## src/rtl/subtractor32_seq.sv

```systemverilog
// Multi-cycle subtractor: diff = a - b - bin, CHUNK bits per cycle, with the
// borrow chained through a register. valid/ready handshake on both sides.
module subtractor32_seq #(
    parameter int unsigned WIDTH = 32,
    parameter int unsigned CHUNK = 8
) (
    input  logic             i_clk,
    input  logic             i_rst,
    input  logic             i_in_valid,
    output logic             o_in_ready,
    input  logic [WIDTH-1:0] i_a,
    input  logic [WIDTH-1:0] i_b,
    input  logic             i_bin,
    output logic             o_out_valid,
    input  logic             i_out_ready,
    output logic [WIDTH-1:0] o_diff,
    output logic             o_bout,
    output logic             o_zero,
    output logic             o_ovf
);

    localparam int unsigned NCHUNK = WIDTH / CHUNK;
    localparam int unsigned IdxW   = (NCHUNK > 1) ? $clog2(NCHUNK) : 1;
    localparam logic [IdxW-1:0] LastIdx = IdxW'(NCHUNK - 1);

    typedef enum logic [1:0] {StIdle, StBusy, StDone} state_t;

    state_t            r_state;
    logic [IdxW-1:0]   r_idx;
    logic [WIDTH-1:0]  r_a;
    logic [WIDTH-1:0]  r_b;
    logic [WIDTH-1:0]  r_work;    // partial difference, filled one chunk per cycle
    logic              r_borrow;
    logic              r_out_valid;
    logic [WIDTH-1:0]  r_diff;
    logic              r_bout;
    logic              r_zero;
    logic              r_ovf;

    logic [CHUNK-1:0]  w_a_chunk;
    logic [CHUNK-1:0]  w_b_chunk;
    logic [CHUNK:0]    w_sum;
    logic [WIDTH-1:0]  w_full;
    logic              w_borrow_next;

    // Current chunk: a + ~b + !borrow; carry-out of 0 means a borrow into the next chunk.
    always_comb begin
        w_a_chunk     = r_a[r_idx*CHUNK +: CHUNK];
        w_b_chunk     = r_b[r_idx*CHUNK +: CHUNK];
        w_sum         = {1'b0, w_a_chunk} + {1'b0, ~w_b_chunk} + {{CHUNK{1'b0}}, ~r_borrow};
        w_borrow_next = ~w_sum[CHUNK];
        w_full        = r_work;
        w_full[r_idx*CHUNK +: CHUNK] = w_sum[CHUNK-1:0];
    end

    // Control FSM with registered result outputs; reset aborts any op in flight.
    always_ff @(posedge i_clk) begin
        if (i_rst) begin
            r_state     <= StIdle;
            r_idx       <= '0;
            r_a         <= '0;
            r_b         <= '0;
            r_work      <= '0;
            r_borrow    <= 1'b0;
            r_out_valid <= 1'b0;
            r_diff      <= '0;
            r_bout      <= 1'b0;
            r_zero      <= 1'b0;
            r_ovf       <= 1'b0;
        end else begin
            unique case (r_state)
                StIdle: begin
                    if (i_in_valid) begin
                        r_a      <= i_a;
                        r_b      <= i_b;
                        r_borrow <= i_bin;
                        r_idx    <= '0;
                        r_state  <= StBusy;
                    end
                end
                StBusy: begin
                    r_work   <= w_full;
                    r_borrow <= w_borrow_next;
                    if (r_idx == LastIdx) begin
                        r_idx       <= '0;
                        r_state     <= StDone;
                        r_out_valid <= 1'b1;
                        r_diff      <= w_full;
                        r_bout      <= w_borrow_next;
                        r_zero      <= (w_full == '0);
                        r_ovf       <= (r_a[WIDTH-1] != r_b[WIDTH-1]) &&
                                       (w_full[WIDTH-1] != r_a[WIDTH-1]);
                    end else begin
                        r_idx <= r_idx + IdxW'(1);
                    end
                end
                StDone: begin
                    if (i_out_ready) begin
                        r_out_valid <= 1'b0;
                        r_state     <= StIdle;
                    end
                end
                default: r_state <= StIdle;
            endcase
        end
    end

    // Ready is gated by reset so no operand is taken on a reset edge.
    always_comb begin
        o_in_ready  = (r_state == StIdle) && !i_rst;
        o_out_valid = r_out_valid;
        o_diff      = r_diff;
        o_bout      = r_bout;
        o_zero      = r_zero;
        o_ovf       = r_ovf;
    end

endmodule
```

## config.mk

```make
export PLATFORM = ihp-sg13g2
export DESIGN_NAME = subtractor32_seq
export DESIGN_NICKNAME = d
export VERILOG_FILES = /design/src/rtl/subtractor32_seq.sv
export SDC_FILE = /design/constraint.sdc
export NUM_CORES = 1
export LEC_CHECK = 0
export BUFFER_PORTS_ARGS = -buffer_cell sg13g2_buf_2
export CORE_MARGIN = 20
export CORE_UTILIZATION = 45
export CTS_CLUSTER_SIZE = 5
export DETAILED_ROUTE_END_ITERATION = 8
export GPL_ROUTABILITY_DRIVEN = 0
export HOLD_SLACK_MARGIN = 0.12
export PLACE_DENSITY = 0.71
export SYNTH_ARGS = -nofsm -noshare
export SYNTH_HDL_FRONTEND = slang
export SYNTH_SLANG_ARGS = --single-unit
```

## constraint.sdc

```tcl
create_clock -name i_clk -period 2.09 [get_ports i_clk]
set_input_delay 0.209 -clock i_clk [delete_from_list [all_inputs] [get_ports i_clk]]
set_output_delay 0.209 -clock i_clk [all_outputs]
set_load 0.02 [all_outputs]
```

Yosys cells after proc, flatten, opt, wreduce, memory -nomap -nowiden
Cells that the tools add are included.
Storage, ports and cells
  register bits: 137
  bits in latches: 0
  memory bits (writable): 0
  bits in read-only memories: 0
  input port bits: 69
  output and inout bits: 37
  logic and storage cells: 55
  memories: 0
Cells by class
  add/sub/neg operators: 4
  $mul: 0
  divide/modulo/power cells: 0
  order comparisons: 0
  equality and inequality tests: 8
  shift operators: 4
  mux-type cells: 13
  bitwise operators: 3
  reductions and logical operators: 12
Operator list (number)
  $shiftx 32x6->8: 2
  $neg 5->34: 1
  $shift 8x34->32 const A: 1
  $shiftx 8x34->32: 1
  $bwmux 32: 1
  $logic_not 32->1: 1
  $mux 2: 5
  $add 8x8->9: 1
  $add 9x1->9: 1
  $not 8->8: 1
  $ne 2x2->1 const B: 3
  $pmux 2 s3: 1
  $reduce_and 2->1: 3
  $reduce_and 3->1: 2
  $eq 2x2->1 const B: 2
  $pmux 1 s2: 2
  $pmux 2 s2: 1
  $reduce_bool 2->1: 2
  $mux 1: 3
  $add 2x1->2 const B: 1
  $eq 2x1->1 const B: 1
  $logic_and 1x1->1: 2
  $logic_not 2->1: 1
  $ne 1x1->1: 2
  2 further kinds: 3

Depth between registers and ports, before layout
Gate-level depths: netlist of run 1.
  word-level depth: 8
  gate-level depth with buffers: 14
  mapped depth without buffers: 10

Worst setup path before layout of run 1
Ideal clock, no wire load.
  path type: register -> register
  start: reg r_idx[0]
  end: reg r_zero, in the netlist o_zero
  setup time: 0.128 ns
  data arrival time: 1.754 ns
  required time: 1.962 ns
  path slack: 0.208 ns
  cell stages (with the launch flop): 12
  buffers on the path: 1
  clock period less this slack: 1.882 ns
  cells stage by stage: dfrbpq_1 buf_16 mux4_1 nand2b_2 a221oi_1 o21ai_1 a22oi_1 xnor2_1 o21ai_1 nor4_2 nand4_1 o21ai_1
Between the ends
  longest elaborated chain between the ends: 7
  elaborated cells between the ends (all ways): 12
  classes of those cells: add/sub: 3; eq/ne: 1; shift: 4; mux: 1; bitwise: 1; reduce/logical: 2
RTL lines
  start, declared: line 29  | logic [IdxW-1:0] r_idx;
  start signal, assigned: line 94  | r_idx <= r_idx + IdxW'(1);
  $shiftx 32x6->8: line 49  | w_b_chunk = r_b[r_idx*CHUNK +: CHUNK];
  $not 8->8: line 50  | w_sum = {1'b0, w_a_chunk} + {1'b0, ~w_b_chunk} + {{CHUNK{1'b0}}, ~r_borrow};
  $add 8x8->9: line 50
  $add 9x1->9: line 50
  $shiftx 8x34->32: line 53  | w_full[r_idx*CHUNK +: CHUNK] = w_sum[CHUNK-1:0];
  $bwmux 32: line 53
  $logic_not 32->1: line 90  | r_zero <= (w_full == '0);
  end signal, assigned: line 90
  end, declared: line 37  | logic r_zero;
Several ways; a longest one is shown, not always the timed one.
A chain may end at the register's enable or synchronous reset.

Final worst setup path of run 1
  start: reg r_idx[1]
  end: reg r_zero, in the netlist o_zero
The elaborated chain is that of the path after synthesis.

==> results of run 1 <==
==> cell type report <==
class / instances / area (sq um) / area share, %
clock buffers: 49 / 1500 / 8.82
clock inverters: 6 / 32.7 / 0.192
inverters: 14 / 78.0 / 0.458
multi-input cells: 546 / 5100 / 29.9
flip-flops and latches: 134 / 6570 / 38.5
tie cells: 134 / 973 / 5.70
repair buffers: 268 / 2800 / 16.4
==> cells in the mapped netlist (all sizes together) <==
library cell,instances,area [sq um]
nor4,3,43.5
nor3,14,127
a221oi,4,58.1
nand4,5,54.4
nand2,231,1680
nor2,42,308
dfrbpq,134,6560
a22oi,4,43.4
mux2,2,36.3
a21o,2,25.4
mux4,16,610
nand3,4,36.3
o21ai,28,254
nor2b,17,154
nand2b,18,169
xor2,2,29.0
inv,14,78.0
or3,2,25.4
tiehi,1,7.26
xnor2,8,116
nand3b,1,12.7
and2,1,9.07
a21oi,135,1220
buf,56,581
or2,7,65.3
==> per-layer routing <==
metal,GRT usage (%),vias to the layer above
Metal4,0.107,0
Metal2,21.9,2741
Metal3,13.5,95
Metal5,0,-
Metal1,-,3294
==> worst paths after layout <==
path                     end  depth (start not counted)  slack (ps)
setup / recovery      o_zero                         11         130
hold / removal      r_idx[1]                          4         140
setup reg to reg      o_zero                         11         130
hold reg to reg   o_diff[26]                          2         290
==> stage by stage <==
step	util (%)	setup slack, ps	power (mW)	cells	setup TNS [ps]
detailed placement	53.3	32.9	4.29	1018	0
finish	63.5	132	7.62	1151	0
floorplan	-	208	4.09	884	0
CTS	63.1	39.2	7.61	1139	0
global placement	53.3	87.4	4.28	1018	0
global route	63.5	-3.76	7.86	1151	-3.76
==> power by group through the flow <==
stage | sequential (mW) | clock [mW] | combinational, mW
finish | 3.65 | 3.23 | 0.739
global route | 3.66 | 3.39 | 0.808
CTS | 3.65 | 3.26 | 0.688
detailed placement | 3.68 | 0 | 0.611
global placement | 3.68 | 0 | 0.602
floorplan | 3.66 | 0 | 0.433
==> critical path: stages, from the launching register on <==
cell and delay [ps]:
dfrbpq_2 240, buf_1 160, mux4_1 210, nor2b_1 110
nor2_1 90, xor2_1 160, buf_1 190, a221oi_1 180
nor2_1 90, nor4_2 160, nand4_1 140, o21ai_1 110
==> logic make-up after synthesis <==
group	count (synthesis)	share of synthesized area [%]
other	1	0.0590
XOR/XNOR	10	1.18
flip-flops	134	53.3
buffers and inverters	70	5.35
multiplexers	18	5.25
AND/OR/NAND/NOR	345	21.8
AO/OA/AOI/OAI	173	13.0
==> timing repair <==
| action | in CTS | in global routing |
|---|---|---|
| endpoints found under the setup margin | 0 | 17 |
| hold buffers | 66 | 0 |
| gates resized for setup | 0 | 9 |
| setup buffers | 0 | 12 |
| hold endpoints to repair | 69 | 0 |
==> sequential cells by signal, indices dropped and copies added, names as in the netlist <==
| signal | flops |
|---|---|
| o_out_valid | 1 |
| r_borrow | 1 |
| r_idx | 2 |
| o_diff | 32 |
| r_state | 2 |
| r_a | 32 |
| o_zero | 1 |
| r_b | 32 |
| r_work | 29 |
| o_bout | 1 |
| o_ovf | 1 |
==> flow_metrics.py, run 1 <==
metrics = {
    "status": {
        "outcome": "complete, but fails checks",
        "violations": "fanout limit",
    },
    "timing": {
        "clock.fmax_mhz": 511,
        "drv_slew": 0,
        "setup_viol": 0,
        "drv_fanout": 1,
        "period_needed_ps": 1960,
        "hold_ws_ps": 143,
        "clock_skew_ps": 11.9,
        "hold_violations": 0,
        "worst_slew_pin_slew_ps": 393,
        "slew_headroom_pct": 84.3,
        "period_share_pct": 93.7,
    },
    "yosys": {
        "synth_seq_cells": 134,
        "syn_avg_cell_area_sq_um": 16.4,
        "ys_warn_count": 1,
        "seq_area_frac_synth_pct": 53.3,
        "syn-cell-area_sq_um": 12300,
        "synthCells": 751,
        "synth_cell_type_count": 34,
    },
    "grt": {
        "grt_pass1_wl_um": 41800,
        "overflow": 0,
        "grt_usage_pct": 8.64,
        "grt_antenna_before_repair": 0,
        "grt_pass1_vias": 6509,
        "grt_max_degree": 17,
    },
    "detailed_routing": {
        "metal2_length_um": 14600,
        "dr_wl_metal3_um": 11800,
        "ant_nets": 0,
        "drtIter0Drc": 220,
        "wl_per_cell_um": 23.4,
        "routed.top_layer": "Metal4",
        "vias": 6130,
        "drt_wl_total_um": 26900,
        "firstDrtPassIters": 4,
        "post_drt_via_cell_ratio": 5.33,
        "wl_metal4_um": 616,
        "route.detailed.drc": 0,
    },
    "clock_tree": {
        "cts_tree": "done",
        "cts_root_buf": "buf_8",
        "cts_buffers": 49,
        "htree_levels": 5,
        "clock-sinks": 134,
        "clockBufferDepth": 3,
        "clk_latency_ps": 370,
        "clkTransAtPathRegs_ps": 30,
    },
    "finish": {
        "final_common_cell": "nand2_1",
        "drive_above_1_share_pct": 15.5,
        "n_fill_cell": 1344,
        "fin_area_sq_um": 17000,
        "antenna_cells": 0,
        "final_cell_mix": "nand2_1, a21oi_1, tiehi, dfrbpq_1, buf_2",
        "final_nets": 1216,
        "area_growth_pct": 38.5,
    },
    "worst_hold_path": {
        "min-delay-start": "i_in_valid",
        "hold_class": "primary input to flop",
    },
    "critical_path": {
        "cp_max_fo": 8,
        "rr_startpoint": "r_idx[1]",
        "worstSetupPathType": "flop to flop",
        "cp.required_ps": 2340,
        "worstSetupEndpointType": "flop",
        "worstSetupStartpointType": "flop",
        "worst_ep_arrival_time_ps": 2200,
        "crit_start": "r_idx[1]",
    },
    "placement": {
        "portBuffers": 105,
        "placed_area_sq_um": 14300,
        "hpwl_um": 20000,
    },
    "power_and_ir_drop": {
        "peakVddDrop_mv": 12.7,
        "switchingPower_mw": 1.39,
        "swShare_pct": 18.3,
        "power.density_nw_per_um2": 447,
        "intPower_mw": 6.23,
        "clockPowerShare_pct": 42.4,
        "p_leak_nw": 728,
        "pwr-share-comb_pct": 9.7,
        "power_frac_seq_pct": 48.0,
    },
    "floorplan": {
        "ios": 106,
        "start_util_pct": 45.9,
        "fp.dieH_um": 205,
        "fp-row-count": 43,
        "dieArea_sq_um": 42200,
        "core_area_sq_um": 26800,
        "tap_cells": 0,
        "die_w_um": 205,
    },
    "run": {
        "maxCapViolCount": 0,
    },
}
No activity file was read; power rests on OpenSTA's default activity.
==> inputs of run 2 (changes only) <==
Settings changed: BUFFER_PORTS_ARGS -buffer_cell sg13g2_buf_2 to -buffer_cell sg13g2_buf_4.
==> run 2 against run 1 <==
  * The run still ends with fanout limit unresolved
  * Worst hold slack improved by 29 ps
  * Routed wire length increased by 1.4%
  * Core utilization increased by 2.0 points
  * Register-to-register slack got worse by 50 ps
  * Cell count decreased by 0.35%
  * Critical endpoint unchanged
==> flow_metrics.py, run 2 (synthesis results as in run 1) <==
metrics = {
    "status": {
        "outcome": "complete, but fails checks",
        "violations": "fanout limit",
    },
    "detailed_routing": {
        "wl_per_cell_um": 23.8,
        "drt_wl_total_um": 27300,
        "route.detailed.drc": 0,
        "metal2_length_um": 14900,
        "vias": 6223,
        "post_drt_via_cell_ratio": 5.43,
        "firstDrtPassIters": 4,
        "wl_metal4_um": 855,
        "ant_nets": 0,
        "drtIter0Drc": 246,
        "dr_wl_metal3_um": 11600,
    },
    "grt": {
        "grt_max_degree": 17,
        "grt_pass1_wl_um": 42200,
        "overflow": 0,
        "grt_pass1_vias": 6307,
        "grt_usage_pct": 8.75,
        "grt_antenna_before_repair": 0,
    },
    "timing": {
        "slew_headroom_pct": 88.7,
        "setup_viol": 0,
        "period_share_pct": 96.1,
        "clock.fmax_mhz": 498,
        "setup-tns-final_ps": 0,
        "worst_slew_pin_slew_ps": 284,
        "drv_slew": 0,
        "drv_fanout": 1,
        "hold_violations": 0,
        "clock_skew_ps": 7.46,
        "period_needed_ps": 2010,
        "setup_slack_ps": 80.5,
        "hold_ws_ps": 173,
    },
    "clock_tree": {
        "htree_levels": 5,
        "clock-sinks": 134,
        "clockBufferDepth": 3,
        "cts_root_buf": "buf_8",
        "clkTransAtPathRegs_ps": 30,
        "cts_tree": "done",
        "cts_buffers": 49,
        "clk_latency_ps": 370,
    },
    "finish": {
        "area_growth_pct": 42.8,
        "fin_util_pct": 65.5,
        "final_nets": 1212,
        "final_cell_mix": "nand2_1, a21oi_1, tiehi, dfrbpq_1, buf_4",
        "antenna_cells": 0,
        "final_common_cell": "nand2_1",
        "drive_above_1_share_pct": 15.3,
    },
    "floorplan": {
        "fp.dieH_um": 205,
        "start_util_pct": 45.9,
        "die_w_um": 205,
        "ios": 106,
        "tap_cells": 0,
        "fp-row-count": 43,
        "core_area_sq_um": 26800,
        "dieArea_sq_um": 42200,
    },
    "run": {
        "maxCapViolCount": 0,
    },
    "power_and_ir_drop": {
        "pwr-share-comb_pct": 10.2,
        "power.density_nw_per_um2": 435,
        "power_frac_seq_pct": 47.8,
        "p_leak_nw": 716,
        "intPower_mw": 6.26,
        "clockPowerShare_pct": 42.0,
        "switchingPower_mw": 1.38,
        "peakVddDrop_mv": 8.59,
        "design_power_total_mw": 7.64,
        "swShare_pct": 18.1,
    },
    "placement": {
        "hpwl_um": 20300,
        "portBuffers": 105,
        "post-place-ws_ps": 14.4,
    },
    "critical_path": {
        "cp.required_ps": 2330,
        "worst_ep_arrival_time_ps": 2250,
        "worstSetupStartpointType": "flop",
        "critPathMaxStageDelay_ps": 250,
        "cp_max_fo": 7,
        "path_cells": "buf_8 -> mux4_1 -> nand2b_2 -> a221oi_1 -> o21ai_1 -> a22oi_1 -> xnor2_1 -> buf_2 -> nand4_1 -> nand3_1 -> nand4_1 -> o21ai_1",
        "crit_start": "r_idx[0]",
        "critPathSlowestCell": "mux4_1",
        "worstSetupEndpointType": "flop",
        "worstSetupPathType": "flop to flop",
        "rr_startpoint": "r_idx[0]",
    },
    "worst_hold_path": {
        "min-delay-start": "i_in_valid",
        "hold_class": "primary input to flop",
    },
}
run 2: cell count changes in the layout (fill, tap and decap cells not counted):
cell / delta
buf_4: +104
buf_1: -2
nand2b_2: -1
nand2b_1: +1
buf_2: -106
run 2: worst max-delay path, delay by kind of cell, from the launching register on:
| kind | cells | cell delay (ps) |
|---|---|---|
| and+or+nand+nor | 4 | 420 |
| muxes | 1 | 250 |
| buffers and inverters | 2 | 240 |
| xor gates and xnor gates | 1 | 140 |
| AOI/OAI and AO/OA | 4 | 640 |
| DFF | 1 | 200 |
run 2: layout make-up:
cell class | count | area [sq um]
Timing Repair Buffer | 264 | 3330
Clock inverter | 6 | 32.7
Multi-Input combinational cell | 546 | 5090
Sequential cell | 134 | 6570
Tie cell | 134 | 973
Inverter | 14 | 78.0
Clock buffer | 49 | 1500
Fill cell | 1293 | 9260
run 2: through the flow:
| step | std cells | instance area (sq um) |
|---|---|---|
| floorplan | 884 | 13300 |
| global placement | 1015 | 14800 |
| detailed placement | 1015 | 14800 |
| CTS | 1136 | 17500 |
| global route | 1147 | 17600 |
| finish | 1147 | 17600 |
run 2: final timing paths:
path | cells after the start | slack, ps | to
worst max register to register | 12 | 80 | o_zero
worst max-delay path | 12 | 80 | o_zero
worst min register to register | 2 | 290 | r_work[28]
worst min-delay path | 4 | 170 | r_idx[1]
run 2: layer usage:
| layer | GRT usage, % | part of all wire [%] |
|---|---|---|
| Metal5 | 0 | 0.099 |
| Metal3 | 13.3 | 42 |
| Metal4 | 0.160 | 3.1 |
| Metal2 | 22.7 | 54 |
run 2: power by group through the flow:
stage,Clock [mW],Combinational [mW],Sequential [mW]
floorplan,0,0.433,3.66
global placement,0,0.630,3.68
detailed placement,0,0.638,3.68
CTS,3.24,0.719,3.65
global route,3.37,0.848,3.66
finish,3.20,0.781,3.65
run 2: what timing repair did:
item                                    4_1_cts  5_1_grt
hold buffers                                 66        0
setup buffers                                 0       11
gates resized for setup                       0        9
endpoints found under the hold margin        76        0
endpoints found under the setup margin        0       15
